File: src/rtl/mul_ctrl_if.sv
// Signal bundle between EX decode, the combinational Multiplier, HI/LO and the
// mul_ctrl sequencer. The controller uses the slave view; its environment uses master.
interface mul_ctrl_if;
  logic        start;
  logic [5:0]  funct;
  logic [31:0] operand_1;
  logic [31:0] operand_2;
  logic        flush;
  logic        mul_en;
  logic [31:0] mul_op1;
  logic [31:0] mul_op2;
  logic [63:0] mul_result;
  logic        stall_req;
  logic        busy;
  logic        hilo_we;
  logic [31:0] hi_o;
  logic [31:0] lo_o;

  modport slave (
    input  start, funct, operand_1, operand_2, flush, mul_result,
    output mul_en, mul_op1, mul_op2, stall_req, busy, hilo_we, hi_o, lo_o
  );

  modport master (
    output start, funct, operand_1, operand_2, flush, mul_result,
    input  mul_en, mul_op1, mul_op2, stall_req, busy, hilo_we, hi_o, lo_o
  );
endinterface

File: src/rtl/mul_ctrl.sv
// Multicycle sequencer for the EX-stage Multiplier: holds operands for MUL_CYCLES,
// samples the signed product, fixes it up for MULTU and strobes the HI/LO write.
module mul_ctrl #(
  parameter int         MUL_CYCLES  = 3,
  parameter logic [5:0] FUNCT_MULT  = 6'b011000,
  parameter logic [5:0] FUNCT_MULTU = 6'b011001
) (
  input logic     clk,
  input logic     rst_n,
  mul_ctrl_if.slave bus
);

  localparam int CW = (MUL_CYCLES > 1) ? $clog2(MUL_CYCLES) : 1;

  typedef enum logic [1:0] {IDLE, BUSY, DONE} state_t;

  state_t        state;
  logic [CW-1:0] cnt;
  logic          is_unsigned;
  logic [31:0]   op1;
  logic [31:0]   op2;
  logic [31:0]   hi;
  logic [31:0]   lo;

  logic        is_mul;
  logic        accept;
  logic [31:0] hi_fixed;

  assign is_mul = (bus.funct == FUNCT_MULT) || (bus.funct == FUNCT_MULTU);
  assign accept = bus.start && !bus.flush && is_mul;

  // Reinterpreting a signed product as unsigned only changes the upper word.
  assign hi_fixed = bus.mul_result[63:32]
                  + (op1[31] ? op2 : 32'd0)
                  + (op2[31] ? op1 : 32'd0);

  always_ff @(posedge clk or negedge rst_n) begin
    if (!rst_n) begin
      state       <= IDLE;
      cnt         <= '0;
      is_unsigned <= 1'b0;
      op1         <= '0;
      op2         <= '0;
      hi          <= '0;
      lo          <= '0;
    end else begin
      case (state)
        IDLE: begin
          if (accept) begin
            op1         <= bus.operand_1;
            op2         <= bus.operand_2;
            is_unsigned <= (bus.funct == FUNCT_MULTU);
            cnt         <= CW'(MUL_CYCLES - 1);
            state       <= BUSY;
          end
        end
        BUSY: begin
          // A flush abandons the op before capture so HI/LO keep their old contents.
          if (bus.flush) begin
            state <= IDLE;
          end else if (cnt == '0) begin
            hi    <= is_unsigned ? hi_fixed : bus.mul_result[63:32];
            lo    <= bus.mul_result[31:0];
            state <= DONE;
          end else begin
            cnt <= cnt - 1'b1;
          end
        end
        DONE:    state <= IDLE;
        default: state <= IDLE;
      endcase
    end
  end

  assign bus.mul_en    = (state == BUSY);
  assign bus.busy      = (state != IDLE);
  assign bus.stall_req = ((state == IDLE) && accept) || ((state == BUSY) && !bus.flush);
  assign bus.hilo_we   = (state == DONE) && !bus.flush;
  assign bus.mul_op1   = op1;
  assign bus.mul_op2   = op2;
  assign bus.hi_o      = hi;
  assign bus.lo_o      = lo;

endmodule

File: src/flat_wrapper.sv
// flat-port wrapper written by rule: the top's interface ports become plain ports
module mul_ctrl_flat 
#(
  parameter int         MUL_CYCLES  = 3,
  parameter logic [5:0] FUNCT_MULT  = 6'b011000,
  parameter logic [5:0] FUNCT_MULTU = 6'b011001
)
  (clk, rst_n, bus_start, bus_funct, bus_operand_1, bus_operand_2, bus_flush, bus_mul_result, bus_mul_en, bus_mul_op1, bus_mul_op2, bus_stall_req, bus_busy, bus_hilo_we, bus_hi_o, bus_lo_o);
  mul_ctrl_if bus_i ();
  input logic clk;
  input logic rst_n;
  input wire logic [$bits(bus_i.start)-1:0] bus_start;
  input wire logic [$bits(bus_i.funct)-1:0] bus_funct;
  input wire logic [$bits(bus_i.operand_1)-1:0] bus_operand_1;
  input wire logic [$bits(bus_i.operand_2)-1:0] bus_operand_2;
  input wire logic [$bits(bus_i.flush)-1:0] bus_flush;
  input wire logic [$bits(bus_i.mul_result)-1:0] bus_mul_result;
  output wire logic [$bits(bus_i.mul_en)-1:0] bus_mul_en;
  output wire logic [$bits(bus_i.mul_op1)-1:0] bus_mul_op1;
  output wire logic [$bits(bus_i.mul_op2)-1:0] bus_mul_op2;
  output wire logic [$bits(bus_i.stall_req)-1:0] bus_stall_req;
  output wire logic [$bits(bus_i.busy)-1:0] bus_busy;
  output wire logic [$bits(bus_i.hilo_we)-1:0] bus_hilo_we;
  output wire logic [$bits(bus_i.hi_o)-1:0] bus_hi_o;
  output wire logic [$bits(bus_i.lo_o)-1:0] bus_lo_o;
  assign bus_i.start = bus_start;
  assign bus_i.funct = bus_funct;
  assign bus_i.operand_1 = bus_operand_1;
  assign bus_i.operand_2 = bus_operand_2;
  assign bus_i.flush = bus_flush;
  assign bus_i.mul_result = bus_mul_result;
  assign bus_mul_en = bus_i.mul_en;
  assign bus_mul_op1 = bus_i.mul_op1;
  assign bus_mul_op2 = bus_i.mul_op2;
  assign bus_stall_req = bus_i.stall_req;
  assign bus_busy = bus_i.busy;
  assign bus_hilo_we = bus_i.hilo_we;
  assign bus_hi_o = bus_i.hi_o;
  assign bus_lo_o = bus_i.lo_o;
  mul_ctrl #(.MUL_CYCLES(MUL_CYCLES), .FUNCT_MULT(FUNCT_MULT), .FUNCT_MULTU(FUNCT_MULTU)) u_core (.clk(clk), .rst_n(rst_n), .bus(bus_i));
endmodule
File: config.mk
export PLATFORM = ihp-sg13g2
export DESIGN_NAME = mul_ctrl_flat
export DESIGN_NICKNAME = d
export VERILOG_FILES = /design/src/rtl/mul_ctrl_if.sv /design/src/rtl/mul_ctrl.sv /design/src/flat_wrapper.sv
export SDC_FILE = /design/constraint.sdc
export NUM_CORES = 1
export LEC_CHECK = 0
export CAP_MARGIN = 10
export CORE_UTILIZATION = 40
export CTS_CLUSTER_SIZE = 6
export DETAILED_ROUTE_END_ITERATION = 12
export DONT_BUFFER_PORTS = 1
export GPL_ROUTABILITY_DRIVEN = 0
export SYNTH_ARGS = -nofsm -noshare
export SYNTH_HDL_FRONTEND = slang
export SYNTH_SLANG_ARGS = --single-unit
export TNS_END_PERCENT = 20
File: constraint.sdc
create_clock -name clk -period 3.64 [get_ports clk]
set_input_delay 0.728 -clock clk [delete_from_list [all_inputs] [get_ports clk]]
set_output_delay 0.728 -clock clk [all_outputs]
set_load 0.01 [all_outputs]
File: ihp-sg13g2_excerpts/config.mk
# Excerpt of ihp-sg13g2/config.mk
# A value set with ?= is a default, which the design's own settings replace.
export DONT_USE_CELLS += \
sg13g2_lgcp_1 \
sg13g2_sighold \
sg13g2_slgcp_1 \
sg13g2_dfrbp_2
export IO_PLACER_V ?= Metal2
export IO_PLACER_H ?= Metal3
export CORE_MARGIN ?= 17.5
export PLACE_DENSITY ?= 0.65
export MIN_ROUTING_LAYER    ?= Metal2
export MAX_ROUTING_LAYER    ?= Metal5
File: ihp-sg13g2_excerpts/tech.lef
# Excerpt of ihp-sg13g2/lef/sg13g2_tech.lef
LAYER Metal1
  TYPE ROUTING ;
  DIRECTION HORIZONTAL ;
  PITCH 0.42 ;
  WIDTH 0.16 ;
END Metal1
LAYER Metal2
  TYPE ROUTING ;
  DIRECTION VERTICAL ;
  PITCH 0.48 ;
  WIDTH 0.20 ;
END Metal2
LAYER Metal3
  TYPE ROUTING ;
  DIRECTION HORIZONTAL ;
  PITCH 0.42 ;
  WIDTH 0.20 ;
END Metal3
LAYER Metal4
  TYPE ROUTING ;
  DIRECTION VERTICAL ;
  PITCH 0.48 ;
  WIDTH 0.20 ;
END Metal4
LAYER Metal5
  TYPE ROUTING ;
  DIRECTION HORIZONTAL ;
  PITCH 0.42 ;
  WIDTH 0.20 ;
END Metal5
# Excerpt of ihp-sg13g2/lef/sg13g2_stdcell.lef
SITE CoreSite
  CLASS CORE ;
  SIZE 0.48 BY 3.78 ;
END CoreSite
File: ihp-sg13g2_excerpts/setRC.tcl
# Excerpt of ihp-sg13g2/setRC.tcl
# Resistance in kohm and capacitance in pF, per um of wire. Final timing uses extracted values instead.
set_layer_rc -layer Metal2 -resistance 2.53519E-03 -capacitance 1.69121E-04
set_layer_rc -layer Metal3 -resistance 1.54329E-03 -capacitance 1.82832E-04
set_layer_rc -layer Metal4 -resistance 6.31424E-04 -capacitance 1.66454E-04
set_layer_rc -layer Metal5 -resistance 6.84051E-04 -capacitance 8.57431E-05
set_wire_rc -signal -resistance 2.07259E-03 -capacitance 1.73072E-04
set_wire_rc -clock -resistance 2.48603E-03 -capacitance 1.44812E-04
File: ihp-sg13g2_excerpts/cells.lib
/* Excerpt of the cell library that the flow read, with its values unchanged. Cells: for some kinds
   of gate, the type with the most instances after synthesis (run 1). It also covers part of the
   worst setup path after synthesis (run 1). Delay tables are given for some arcs of that path, cut
   to the rows and columns near its slews and loads. Where several tables fit an arc's edges, the
   slowest sets its delay; tables that set no delay on this path are left out. Further tables are
   examples, with their first few index points only. Other cells, attributes and tables are omitted.
   */
/* ihp-sg13g2/lib/sg13g2_stdcell_typ_1p20V_25C.lib */
library (sg13g2_stdcell_typ_1p20V_25C) {
  delay_model : table_lookup;
  capacitive_load_unit (1,pf);
  leakage_power_unit : "1pW";
  time_unit : "1ns";
  voltage_unit : "1V";
  nom_temperature : 25;
  nom_voltage : 1.2;
  operating_conditions (sg13g2_stdcell_typ_1p20V_25C) {
    process : 1;
    temperature : 25;
    voltage : 1.2;
  }
  power_lut_template (POWER_7x7ds1) {
    variable_1 : input_transition_time;
    variable_2 : total_output_net_capacitance;
  }
  lu_table_template (TIMING_DELAY_7x7ds1) {
    variable_1 : input_net_transition;
    variable_2 : total_output_net_capacitance;
  }
  power_lut_template (passive_POWER_7x1ds1) {
    variable_1 : input_transition_time;
  }
  cell (sg13g2_a221oi_1) {
    area : 14.5152;
    pin (Y) {
      direction : "output";
      function : "!((A1*A2)+(B1*B2)+C1)";
      timing () {
        related_pin : "A1";
        timing_sense : negative_unate;
        timing_type : combinational;
        when : "(A2 * !B1 * !B2 * !C1)";
        cell_fall (TIMING_DELAY_7x7ds1) {
          index_1 ("0.0966, 0.174");
          index_2 ("0.001, 0.0234, 0.039");
          values ( \
            "0.0874307, 0.193523, 0.25923", \
            "0.111719, 0.232021, 0.300224" \
          );
        }
      }
    }
    pin (A1) {
      direction : "input";
      capacitance : 0.00296655;
    }
    pin (A2) {
      direction : "input";
      capacitance : 0.00300247;
    }
    pin (B1) {
      direction : "input";
      capacitance : 0.00292453;
    }
    pin (B2) {
      direction : "input";
      capacitance : 0.00302059;
    }
    pin (C1) {
      direction : "input";
      capacitance : 0.0028559;
    }
  }
  cell (sg13g2_dfrbpq_1) {
    area : 48.9888;
    cell_leakage_power : 510.516;
    pin (Q) {
      direction : "output";
      function : "IQ";
    }
    pin (CLK) {
      direction : "input";
      capacitance : 0.00276968;
      internal_power () {
        rise_power (passive_POWER_7x1ds1) {
          index_1 ("0.0186, 0.0966, 0.174");
          values ( \
            "0.0110468, 0.0106605, 0.0106869" \
          );
        }
      }
    }
    pin (D) {
      direction : "input";
      capacitance : 0.00141962;
    }
    pin (RESET_B) {
      direction : "input";
      capacitance : 0.00508666;
    }
    ff (IQ,IQN) {
      clear : "RESET_B'";
      clocked_on : "CLK";
      next_state : "D";
    }
  }
  cell (sg13g2_mux2_1) {
    area : 18.144;
    cell_leakage_power : 246.339;
    pin (X) {
      direction : "output";
      function : "(!S*A0)+(S*A1)";
      timing () {
        related_pin : "S";
        timing_sense : negative_unate;
        timing_type : combinational;
        when : "(A0 * !A1)";
        cell_fall (TIMING_DELAY_7x7ds1) {
          index_1 ("0.174, 0.3294");
          index_2 ("0.001, 0.0234, 0.039");
          values ( \
            "0.193266, 0.259153, 0.295551", \
            "0.223782, 0.289763, 0.326061" \
          );
        }
      }
      internal_power () {
        related_pin : "S";
        rise_power (POWER_7x7ds1) {
          index_1 ("0.0186, 0.0966");
          index_2 ("0.001, 0.0234");
          values ( \
            "0.00907677, 0.00945737", \
            "0.00898543, 0.00934673" \
          );
        }
      }
    }
    pin (A0) {
      direction : "input";
      capacitance : 0.00278055;
    }
    pin (A1) {
      direction : "input";
      capacitance : 0.00288461;
    }
    pin (S) {
      direction : "input";
      capacitance : 0.00505031;
    }
  }
  cell (sg13g2_nand2_1) {
    area : 7.2576;
    cell_leakage_power : 81.2456;
    pin (Y) {
      direction : "output";
      function : "!(A*B)";
    }
    pin (A) {
      direction : "input";
      capacitance : 0.00288593;
    }
    pin (B) {
      direction : "input";
      capacitance : 0.00297812;
    }
  }
  cell (sg13g2_nor3_1) {
    area : 9.072;
    pin (Y) {
      direction : "output";
      function : "!(A+B+C)";
      timing () {
        related_pin : "C";
        timing_sense : negative_unate;
        timing_type : combinational;
        cell_rise (TIMING_DELAY_7x7ds1) {
          index_1 ("0.0186, 0.0966, 0.174");
          index_2 ("0.001, 0.0234");
          values ( \
            "0.05497, 0.255903", \
            "0.079928, 0.28532", \
            "0.0963977, 0.315647" \
          );
        }
      }
    }
    pin (A) {
      direction : "input";
      capacitance : 0.00301098;
    }
    pin (B) {
      direction : "input";
      capacitance : 0.00302226;
    }
    pin (C) {
      direction : "input";
      capacitance : 0.00289876;
    }
  }
  cell (sg13g2_o21ai_1) {
    area : 9.072;
    cell_leakage_power : 126.64;
    pin (Y) {
      direction : "output";
      function : "!((A1+A2)*B1)";
      timing () {
        related_pin : "A1";
        timing_sense : negative_unate;
        timing_type : combinational;
        cell_rise (TIMING_DELAY_7x7ds1) {
          index_1 ("0.0186, 0.0966");
          index_2 ("0.001, 0.0234");
          values ( \
            "0.0668415, 0.223627", \
            "0.0953483, 0.256032" \
          );
        }
      }
    }
    pin (A1) {
      direction : "input";
      capacitance : 0.00337155;
    }
    pin (A2) {
      direction : "input";
      capacitance : 0.0033406;
    }
    pin (B1) {
      direction : "input";
      capacitance : 0.00320963;
    }
  }
  cell (sg13g2_or4_2) {
    area : 16.3296;
    pin (X) {
      direction : "output";
      function : "(A+B+C+D)";
      timing () {
        related_pin : "B";
        timing_sense : positive_unate;
        timing_type : combinational;
        cell_rise (TIMING_DELAY_7x7ds1) {
          index_1 ("0.174, 0.3294");
          index_2 ("0.001, 0.0468");
          values ( \
            "0.152455, 0.229173", \
            "0.199627, 0.280788" \
          );
        }
      }
    }
    pin (A) {
      direction : "input";
      capacitance : 0.00256792;
    }
    pin (B) {
      direction : "input";
      capacitance : 0.00249513;
    }
    pin (C) {
      direction : "input";
      capacitance : 0.0024635;
    }
    pin (D) {
      direction : "input";
      capacitance : 0.00237806;
    }
  }
  cell (sg13g2_xor2_1) {
    area : 14.5152;
    pin (X) {
      direction : "output";
      function : "(A^B)";
      timing () {
        related_pin : "A";
        timing_sense : positive_unate;
        timing_type : combinational;
        when : "!B";
        cell_rise (TIMING_DELAY_7x7ds1) {
          index_1 ("0.0186, 0.0966");
          index_2 ("0.001, 0.0234");
          values ( \
            "0.0718354, 0.20564", \
            "0.108702, 0.241829" \
          );
        }
      }
    }
    pin (A) {
      direction : "input";
      capacitance : 0.00574527;
    }
    pin (B) {
      direction : "input";
      capacitance : 0.00513561;
    }
  }
}
-- The excerpt's cells in the synthesized netlist (run 1)
- instances and area (cell type ; number ; area of all instances (um^2)):
    dfrbpq_1 ; 133 ; 6515.5
    nand2_1 ; 133 ; 965.3
    mux2_1 ; 107 ; 1941.4
    o21ai_1 ; 94 ; 852.8
    xor2_1 ; 34 ; 493.5
    nor3_1 ; 22 ; 199.6
    a221oi_1 ; 13 ; 188.7
    or4_2 ; 1 ; 16.3
    types not in the excerpt (27) ; 461 ; 4702.7
    all cells ; 998 ; 15875.8

-- Cell delays on the worst setup path before layout (run 1)
OpenSTA, ideal clock, no wires.
- path type: in2reg
- input arrival: 0.7280 ns
- arc by arc (cell type ; pins ; edges ; input transition (ns) ; fanout ; load capacitance (pF) ; arc delay (ns) ; arrival at the output (ns)):
    xor2_1 ; A -> X ; rise -> rise ; 0.0000 ; 2 ; 0.0103 ; 0.1188 ; 0.8468
    xnor2_1 ; B -> Y ; rise -> rise ; 0.1126 ; 6 ; 0.0209 ; 0.2072 ; 1.0540
    mux2_1 ; S -> X ; rise -> fall ; 0.2048 ; 1 ; 0.0030 ; 0.2051 ; 1.2591
    a221oi_1 ; A2 -> Y ; fall -> rise ; 0.0359 ; 4 ; 0.0110 ; 0.2150 ; 1.4741
    or4_2 ; B -> X ; rise -> rise ; 0.2086 ; 2 ; 0.0087 ; 0.1760 ; 1.6501
    a21oi_2 ; A1 -> Y ; rise -> fall ; 0.0400 ; 1 ; 0.0025 ; 0.0470 ; 1.6971
    or3_1 ; B -> X ; fall -> fall ; 0.0472 ; 1 ; 0.0036 ; 0.1470 ; 1.8441
    buf_4 ; A -> X ; fall -> fall ; 0.0360 ; 4 ; 0.0125 ; 0.0788 ; 1.9229
    o21ai_1 ; A1 -> Y ; fall -> rise ; 0.0254 ; 3 ; 0.0085 ; 0.1217 ; 2.0446
    a221oi_1 ; A1 -> Y ; rise -> fall ; 0.1206 ; 3 ; 0.0120 ; 0.1491 ; 2.1937
    o21ai_1 ; A2 -> Y ; fall -> rise ; 0.1274 ; 4 ; 0.0146 ; 0.1991 ; 2.3928
    a21o_1 ; A1 -> X ; rise -> rise ; 0.1865 ; 2 ; 0.0062 ; 0.1618 ; 2.5546
    a21oi_1 ; A2 -> Y ; rise -> fall ; 0.0446 ; 1 ; 0.0028 ; 0.0613 ; 2.6159
    nor3_1 ; C -> Y ; fall -> rise ; 0.0424 ; 1 ; 0.0014 ; 0.0663 ; 2.6822
- arrival: 2.6822 ns
- data required time: 3.5107 ns
- path slack: 0.8285 ns

==> results.sh, run 1 <==
export IMPL_status="finished, violations left"
export IMPL_violations="fanout limit"
export IMPL_ys_warn_count=1
export IMPL_dieArea_um2=54900
export IMPL_grtUsageTotal_pct=8.45
export IMPL_synth_distinct_cells=35
export IMPL_portBuffers=0
export IMPL_dp_hpwl_um=28300
export IMPL_die_x_um=234
export IMPL_placedCellCount=998
export IMPL_syn_inst=998
export IMPL_fin_total_pwr_mw=4.62
export IMPL_cts_clk_slew_worst_paths_ns=0.03
export IMPL_cap_viol_max_count=0
export IMPL_drc=0
export IMPL_synth_commonest_cells="dfrbpq_1 (133), nand2_1 (133), mux2_1 (107)"
export IMPL_grt_pass1_vias=7142
export IMPL_cts_root_buf="buf_8"
export IMPL_ant_nets=0
export IMPL_clk_path_buf_depth=3
export IMPL_synthTopCellsByArea="dfrbpq_1 (41%), mux2_1 (12%), xnor2_1 (7.0%)"
export IMPL_worst_slew_pin_slew_ns=0.604
export IMPL_routed_wl_um=35500
export IMPL_clkSinkCount=133
export IMPL_nFillCells=2313
export IMPL_multi_input_comb_area_um2=8640
export IMPL_ys_ff_latch=133
export IMPL_numCtsBuffers=49
export IMPL_grt_overflow=0
export IMPL_fp_row_count=52
export IMPL_grt_pass1_wl_um=52600
export IMPL_post_cts_setup_buffers=0
export IMPL_worst_clock_skew_ns=0.0193
export IMPL_synth_area_per_cell_um2=15.9
export IMPL_rsz0062_at_grt="false"
export IMPL_drt_iter0_markers=372
export IMPL_vias=6918
export IMPL_antenna_found_initial=0
export IMPL_insertion_delay_ns=0.38
export IMPL_min_path_type="reg2reg"
export IMPL_regArea_um2=6520
export IMPL_ys_seq_area_share_pct=41.0
export IMPL_tritoncts="done"
export IMPL_fin_tns_setup_ns=0
export IMPL_fin_crit_ns=3.14
export IMPL_core_um2=39100
export IMPL_cp_data_arrival_time_ns=3.38
export IMPL_grt_max_degree=134
export IMPL_drv_fanout=1
export IMPL_synth_area_um2=15900
export IMPL_crit_type="reg2reg"
export IMPL_crit_fanout=8
export IMPL_p_per_area_nw_per_um2=268
export IMPL_syn_num_nets=1136
export IMPL_drive_gt1_share_pct=5.89
export IMPL_worstSetupStartpointType="flop"
export IMPL_yosysTopAreaCell="dfrbpq_1"
export IMPL_wl_per_cell_um=33.8
export IMPL_max_freq_mhz=318
export IMPL_min_period_over_period_pct=86.3
export IMPL_start_util_pct=40.6
export IMPL_relSlewSlack_pct=75.9
export IMPL_vias_per_cell=6.58
export IMPL_pin_count=270
export IMPL_ctsResizeCount=0
export IMPL_layout_cells_non_filler=1052
export IMPL_die_y_um=234
export IMPL_setup_viol=0
export IMPL_worstPathRequired_ns=3.88
export IMPL_hold_viol=0
export IMPL_yosysTopAreaCellShare_pct=41.0
export IMPL_ys_flop_type="dfrbpq_1"
export IMPL_taps=0
export IMPL_max_vdd_ir_drop_mv=4.18
export IMPL_drv_slew=0
export IMPL_p_leak_nw=1470
export IMPL_nets=1187
export IMPL_end_kind="flop"
export IMPL_htree_num_levels=5
export IMPL_holdBufCountCts=0
export IMPL_diodes=0
export IMPL_drt_pass1_iterations=5
export IMPL_area_growth_pct=8.57
==> through the flow <==
step	instance area (um2)	util [%]	worst slack (ns)	hold WS [ns]
2_1_floorplan	15900	-	0.829	0.284
3_3_place_gp	15700	40.2	0.590	0.295
3_5_place_dp	15700	40.2	0.486	0.308
4_1_cts	17200	44.1	0.501	0.308
5_1_grt	17200	44.1	0.132	0.332
6_report	17200	44.1	0.500	0.307
==> state kept, by name, summed over array words and instances, names as in the netlist <==
signal	count
u_core.cnt	2
u_core.bus.mul_op1	32
u_core.is_unsigned	1
u_core.bus.hi_o	32
u_core.bus.mul_op2	32
u_core.bus.lo_o	32
u_core.state	2
==> kinds of logic (layout without fill, tap and decap cells) <==
kind of cell	after synthesis	after routing	share of synthesized area (%)
AO/OA/AOI/OAI	198	198	12.3
XOR/XNOR	111	111	10.1
buffers and inverters	82	136	4.53
flip-flops	133	133	41.0
multiplexers	108	108	12.5
AND/OR/NAND/NOR	366	366	19.5
==> path summary, 6_finish.rpt <==
kind / from / end / slack, ns / cells after the start
setup / recovery: u_core.bus.mul_op2[31] / u_core.bus.hi_o[29] / 0.50 / 16
hold / removal: u_core.cnt[1] / u_core.cnt[0] / 0.31 / 2
setup reg to reg: u_core.bus.mul_op2[31] / u_core.bus.hi_o[29] / 0.50 / 16
hold reg to reg: u_core.cnt[1] / u_core.cnt[0] / 0.31 / 2
max in group asynchronous: rst_n / u_core.bus.mul_op2[15] / 2.90 / 0
min in group asynchronous: rst_n / u_core.bus.mul_op1[20] / 0.49 / 0
==> layer usage <==
layer	wire, um	part of all wire, %	up-vias	global-route usage (%)
Metal1	-	-	3624	-
Metal2	18500	52	3207	20.3
Metal3	16500	46	87	14.1
Metal4	524	1.5	0	0
Metal5	0	0	-	0
==> layout make-up <==
type                    instances  share of cell area [%]
multi-input cells             783                    50.1
clock buffers                  49                    8.73
repair buffers                 56                    2.36
flip-flops and latches        133                    37.8
clock inverters                 5                   0.158
inverters                      26                   0.821
==> placed cells by master, fill, tap and decap left out, types with 33 or more instances in the layout <==
master,n
a21oi_1,67
buf_1,56
buf_8,33
dfrbpq_1,133
mux2_1,107
nand2_1,133
nor2_1,65
o21ai_1,94
xnor2_1,77
xor2_1,34
==> report_power, final <==
group          switching [mW]  internal [mW]
clock network           0.558           1.31
registers               0.143           2.18
logic                   0.231          0.197
total                   0.932           3.69
==> critical path: stages, from the launching register on <==
cell and delay (ns):
dfrbpq_1 0.29, buf_1 0.19, buf_1 0.23, nand2_1 0.14, o21ai_1 0.34, inv_1 0.13, nor3_1 0.12, a221oi_1 0.16
or4_2 0.29, a21oi_2 0.06, or3_1 0.17, o21ai_1 0.13, a221oi_1 0.26, o21ai_1 0.19, a21o_1 0.16, nand3_1 0.05
nand4_1 0.10
No activity file was read; power rests on OpenSTA's default activity.
==> run 2: changes to the inputs <==
--- a/config.mk
+++ b/config.mk
@@ -6,11 +6,14 @@
 export NUM_CORES = 1
 export LEC_CHECK = 0
 export CAP_MARGIN = 10
+export CELL_PAD_IN_SITES_DETAIL_PLACEMENT = 2
+export CELL_PAD_IN_SITES_GLOBAL_PLACEMENT = 2
 export CORE_UTILIZATION = 40
 export CTS_CLUSTER_SIZE = 6
 export DETAILED_ROUTE_END_ITERATION = 12
 export DONT_BUFFER_PORTS = 1
 export GPL_ROUTABILITY_DRIVEN = 0
+export PLACE_DENSITY_LB_ADDON = 0.1
 export SYNTH_ARGS = -nofsm -noshare
 export SYNTH_HDL_FRONTEND = slang
 export SYNTH_SLANG_ARGS = --single-unit
==> results.sh, run 2 (synthesis gave the netlist of run 1 again) <==
export IMPL_grt_overflow=0
export IMPL_placedCellCount=995
export IMPL_taps=0
export IMPL_layout_common_cells="nand2_1 (133), dfrbpq_1 (133), mux2_1 (107), o21ai_1 (94), xnor2_1 (77)"
export IMPL_worst_slack_ns=0.414
export IMPL_fp_row_count=52
export IMPL_numCtsBuffers=49
export IMPL_drive_gt1_share_pct=6.29
export IMPL_holdWs_ns=0.319
export IMPL_start_util_pct=40.6
export IMPL_max_freq_mhz=310
export IMPL_hold_viol=0
export IMPL_min_path_type="reg2reg"
export IMPL_die_y_um=234
export IMPL_p_seq_share_pct=50.0
export IMPL_max_vdd_ir_drop_mv=6.93
export IMPL_clk_path_buf_depth=3
export IMPL_cap_viol_max_count=0
export IMPL_vias_per_cell=6.91
export IMPL_drt_pass1_iterations=4
export IMPL_tritoncts="done"
export IMPL_pre_cts_slack_ns=0.379
export IMPL_area_growth_pct=8.70
export IMPL_crit_fanout=8
export IMPL_worstPathRequired_ns=3.87
export IMPL_worst_slew_pin_slew_ns=0.444
export IMPL_p_leak_nw=1440
export IMPL_grt_max_degree=134
export IMPL_core_um2=39100
export IMPL_worst_clock_skew_ns=0.00596
export IMPL_htree_num_levels=5
export IMPL_antenna_found_initial=0
export IMPL_p_comb_share_pct=9.6
export IMPL_holdBufCountCts=0
export IMPL_end_kind="flop"
export IMPL_routed_wl_um=40500
export IMPL_nFillCells=2539
export IMPL_post_cts_setup_buffers=0
export IMPL_ant_nets=0
export IMPL_fin_total_pwr_mw=4.65
export IMPL_min_period_over_period_pct=88.6
export IMPL_crit_type="reg2reg"
export IMPL_ctsResizeCount=0
export IMPL_fin_area_um2=17300
export IMPL_relSlewSlack_pct=82.3
export IMPL_rsz0062_at_grt="false"
export IMPL_diodes=0
export IMPL_fin_tns_setup_ns=0
export IMPL_switching_share_pct=20.7
export IMPL_status="finished, violations left"
export IMPL_drv_fanout=1
export IMPL_die_x_um=234
export IMPL_p_per_area_nw_per_um2=270
export IMPL_grt_pass1_wl_um=61000
export IMPL_dp_hpwl_um=32000
export IMPL_portBuffers=0
export IMPL_grtUsageTotal_pct=9.63
export IMPL_internal_power_mw=3.69
export IMPL_drc=0
export IMPL_clkSinkCount=133
export IMPL_cts_clk_slew_worst_paths_ns=0.03
export IMPL_pwr_share_clk_pct=40.3
export IMPL_place_area_um2=15700
export IMPL_violations="fanout limit"
export IMPL_power_switching_mw=0.965
export IMPL_drv_slew=0
export IMPL_layout_cells_non_filler=1049
export IMPL_grt_pass1_vias=7984
export IMPL_insertion_delay_ns=0.37
export IMPL_final_core_util_pct=44.2
export IMPL_cts_root_buf="buf_8"
export IMPL_vias=7246
export IMPL_fin_crit_ns=3.23
export IMPL_wl_per_cell_um=38.6
export IMPL_cp_data_arrival_time_ns=3.45
export IMPL_pin_count=270
export IMPL_setup_viol=0
export IMPL_worstSetupStartpointType="flop"
export IMPL_dieArea_um2=54900
export IMPL_drt_iter0_markers=307
export IMPL_nets=1184
## run 2: cell types whose count changed in the layout (fill, tap and decap cells not counted), sizes merged
cell  previous run  this run
buf            105       102
## run 2: worst max-delay path, stage by stage, from the launching register on
cell,delay (ns)
dfrbpq_1,0.25
buf_1,0.20
buf_1,0.19
buf_1,0.18
and2_1,0.17
xnor2_1,0.13
xnor2_1,0.18
o21ai_1,0.14
a21oi_1,0.09
o21ai_1,0.08
nand3_1,0.23
a221oi_1,0.35
o21ai_1,0.31
o21ai_1,0.21
o21ai_1,0.10
xnor2_1,0.09
a21oi_1,0.09
o21ai_1,0.12
## run 2: layout make-up
| type | instances | area [um2] | share of cell area, % |
|---|---|---|---|
| Sequential cell | 133 | 6520 | 37.8 |
| Clock inverter | 5 | 27.2 | 0.158 |
| Multi-Input combinational cell | 783 | 8640 | 50.1 |
| Inverter | 26 | 142 | 0.820 |
| Clock buffer | 49 | 1500 | 8.72 |
| Timing Repair Buffer | 53 | 426 | 2.47 |
## run 2: routing by layer
metal / up-vias / track usage (%) / wire length (um)
Metal1: 3633 / - / -
Metal2: 3561 / 24.2 / 22400
Metal3: 52 / 15.2 / 17800
Metal4: 0 / 0.0318 / 287
Metal5: - / 0 / 0
## run 2: worst paths after layout
kind                                   startpoint                  end  slack (ns)  depth (start not counted)
setup reg to reg           u_core.bus.mul_op1[31]  u_core.bus.hi_o[21]        0.41                         17
min in group asynchronous                   rst_n  u_core.bus.lo_o[28]        0.47                          0
max in group asynchronous                   rst_n   u_core.bus.hi_o[9]        3.09                          0
hold / removal                 u_core.bus.hi_o[9]   u_core.bus.hi_o[9]        0.32                          2
setup / recovery           u_core.bus.mul_op1[31]  u_core.bus.hi_o[21]        0.41                         17
hold reg to reg                u_core.bus.hi_o[9]   u_core.bus.hi_o[9]        0.32                          2
## run 2: power groups by stage
stage	clock network [mW]	logic [mW]	registers (mW)
after floorplan	0	0.381	2.29
after global placement	0	0.426	2.35
after detailed placement	0	0.446	2.35
after CTS	1.91	0.452	2.34
after global routing	1.99	0.501	2.35
final	1.88	0.448	2.33
==> run 3: changes to the inputs <==
--- a/config.mk
+++ b/config.mk
@@ -14,6 +14,7 @@
 export DONT_BUFFER_PORTS = 1
 export GPL_ROUTABILITY_DRIVEN = 0
 export PLACE_DENSITY_LB_ADDON = 0.1
+export REMOVE_ABC_BUFFERS = 1
 export SYNTH_ARGS = -nofsm -noshare
 export SYNTH_HDL_FRONTEND = slang
 export SYNTH_SLANG_ARGS = --single-unit
==> results.sh, run 3 (synthesis gave the netlist of run 1 again) <==
export IMPL_place_area_um2=15700
export IMPL_drv_slew=0
export IMPL_worst_hold_path_num_cells=2
export IMPL_status="finished, violations left"
export IMPL_area_growth_pct=8.50
export IMPL_crit_type="reg2reg"
export IMPL_max_vdd_ir_drop_mv=5.96
export IMPL_worst_r2r_path_depth=17
export IMPL_grtUsageTotal_pct=9.62
export IMPL_ant_nets=0
export IMPL_cts_clk_slew_worst_paths_ns=0.02
export IMPL_die_x_um=234
export IMPL_p_leak_nw=1440
export IMPL_dieArea_um2=54900
export IMPL_routed_wl_um=40400
export IMPL_antenna_found_initial=0
export IMPL_fp_row_count=52
export IMPL_fin_area_um2=17200
export IMPL_critPathMaxStageDelay_ns=0.38
export IMPL_nets=1185
export IMPL_cts_root_buf="buf_8"
export IMPL_end_kind="flop"
export IMPL_relSlewSlack_pct=81.6
export IMPL_grt_pass1_vias=7984
export IMPL_layout_common_cells="nand2_1 (133), dfrbpq_1 (133), mux2_1 (107), o21ai_1 (94), xnor2_1 (77)"
export IMPL_portBuffers=0
export IMPL_drc=0
export IMPL_start_util_pct=40.6
export IMPL_worst_slack_ns=0.430
export IMPL_crit_fanout=8
export IMPL_min_period_over_period_pct=88.2
export IMPL_grt_max_degree=134
export IMPL_numCtsBuffers=49
export IMPL_wl_per_cell_um=38.5
export IMPL_drv_fanout=1
export IMPL_setup_viol=0
export IMPL_taps=0
export IMPL_max_freq_mhz=311
export IMPL_timing_rr_start="u_core.bus.mul_op2[31]"
export IMPL_hold_viol=0
export IMPL_worst_clock_skew_ns=0.0105
export IMPL_pre_cts_slack_ns=0.298
export IMPL_pin_count=270
export IMPL_ctsResizeCount=0
export IMPL_worstSetupStartpointType="flop"
export IMPL_crit_start="u_core.bus.mul_op2[31]"
export IMPL_tritoncts="done"
export IMPL_htree_num_levels=5
export IMPL_core_um2=39100
export IMPL_cap_viol_max_count=0
export IMPL_clk_path_buf_depth=3
export IMPL_drive_gt1_share_pct=6.10
export IMPL_violations="fanout limit"
export IMPL_p_per_area_nw_per_um2=271
export IMPL_worstPathRequired_ns=3.87
export IMPL_hp_start="u_core.bus.hi_o[24]"
export IMPL_insertion_delay_ns=0.37
export IMPL_placedCellCount=996
export IMPL_cp_data_arrival_time_ns=3.44
export IMPL_diodes=0
export IMPL_die_y_um=234
export IMPL_grt_pass1_wl_um=60800
export IMPL_min_path_type="reg2reg"
export IMPL_dp_hpwl_um=31800
export IMPL_post_cts_setup_buffers=0
export IMPL_rsz0062_at_grt="false"
export IMPL_grt_overflow=0
export IMPL_layout_cells_non_filler=1050
export IMPL_worst_slew_pin_slew_ns=0.462
export IMPL_vias=7181
export IMPL_clkSinkCount=133
export IMPL_fin_total_pwr_mw=4.66
export IMPL_drt_pass1_iterations=4
export IMPL_fin_crit_ns=3.21
export IMPL_drt_iter0_markers=313
export IMPL_path_cells="buf_2 -> buf_1 -> buf_1 -> nand2_1 -> xnor2_1 -> xnor2_1 -> nor2_1 -> or2_1 -> a221oi_1 -> nand3b_1 -> or3_1 -> o21ai_1 -> a221oi_1 -> o21ai_1 -> a21o_1 -> a21oi_1 -> nor3_1"
export IMPL_crit_slowest_cell="dfrbpq_1"
export IMPL_holdBufCountCts=0
export IMPL_vias_per_cell=6.84
==> run 3: final cells by class <==
cell class / count / area, um2
Multi-Input combinational cell: 783 / 8640
Fill cell: 2555 / 21800
Clock inverter: 5 / 27.2
Timing Repair Buffer: 54 / 396
Inverter: 26 / 142
Clock buffer: 49 / 1500
Sequential cell: 133 / 6520
==> run 3: stage by stage <==
stage | util [%] | TNS, ns | hold WS, ns
2_1_floorplan | - | -39.63 | 0.284
3_3_place_gp | 40.2 | 0 | 0.295
3_5_place_dp | 40.2 | 0 | 0.318
4_1_cts | 44.1 | 0 | 0.324
5_1_grt | 44.1 | 0 | 0.346
6_report | 44.1 | 0 | 0.316
==> run 3: metal layers <==
| layer | vias up | wire, um | track usage (%) |
|---|---|---|---|
| Metal1 | 3627 | - | - |
| Metal2 | 3501 | 23500 | 25.2 |
| Metal3 | 53 | 16500 | 14.2 |
| Metal4 | 0 | 480 | 0.183 |
| Metal5 | - | 0 | 0 |
==> run 3: report_power, final <==
group	switching, mW	internal, mW
logic	0.252	0.198
clock network	0.575	1.31
registers	0.145	2.18
==> run 3: worst paths after layout <==
kind                            slack (ns)                      to
worst min register to register        0.32     u_core.bus.hi_o[24]
min in group asynchronous             0.47      u_core.bus.lo_o[5]
worst max-delay path                  0.43     u_core.bus.hi_o[30]
max in group asynchronous             3.08  u_core.bus.mul_op2[18]
worst min-delay path                  0.32     u_core.bus.hi_o[24]
worst max register to register        0.43     u_core.bus.hi_o[30]
==> run 3: critical path, delay by kind of cell, from the launching register on <==
| family | cells | cell delay [ns] |
|---|---|---|
| AO/OA/AOI/OAI | 6 | 0.90 |
| XOR/XNOR | 2 | 0.25 |
| buffers and inverters | 3 | 0.66 |
| AND/OR/NAND/NOR | 6 | 0.87 |
| flip-flops | 1 | 0.38 |
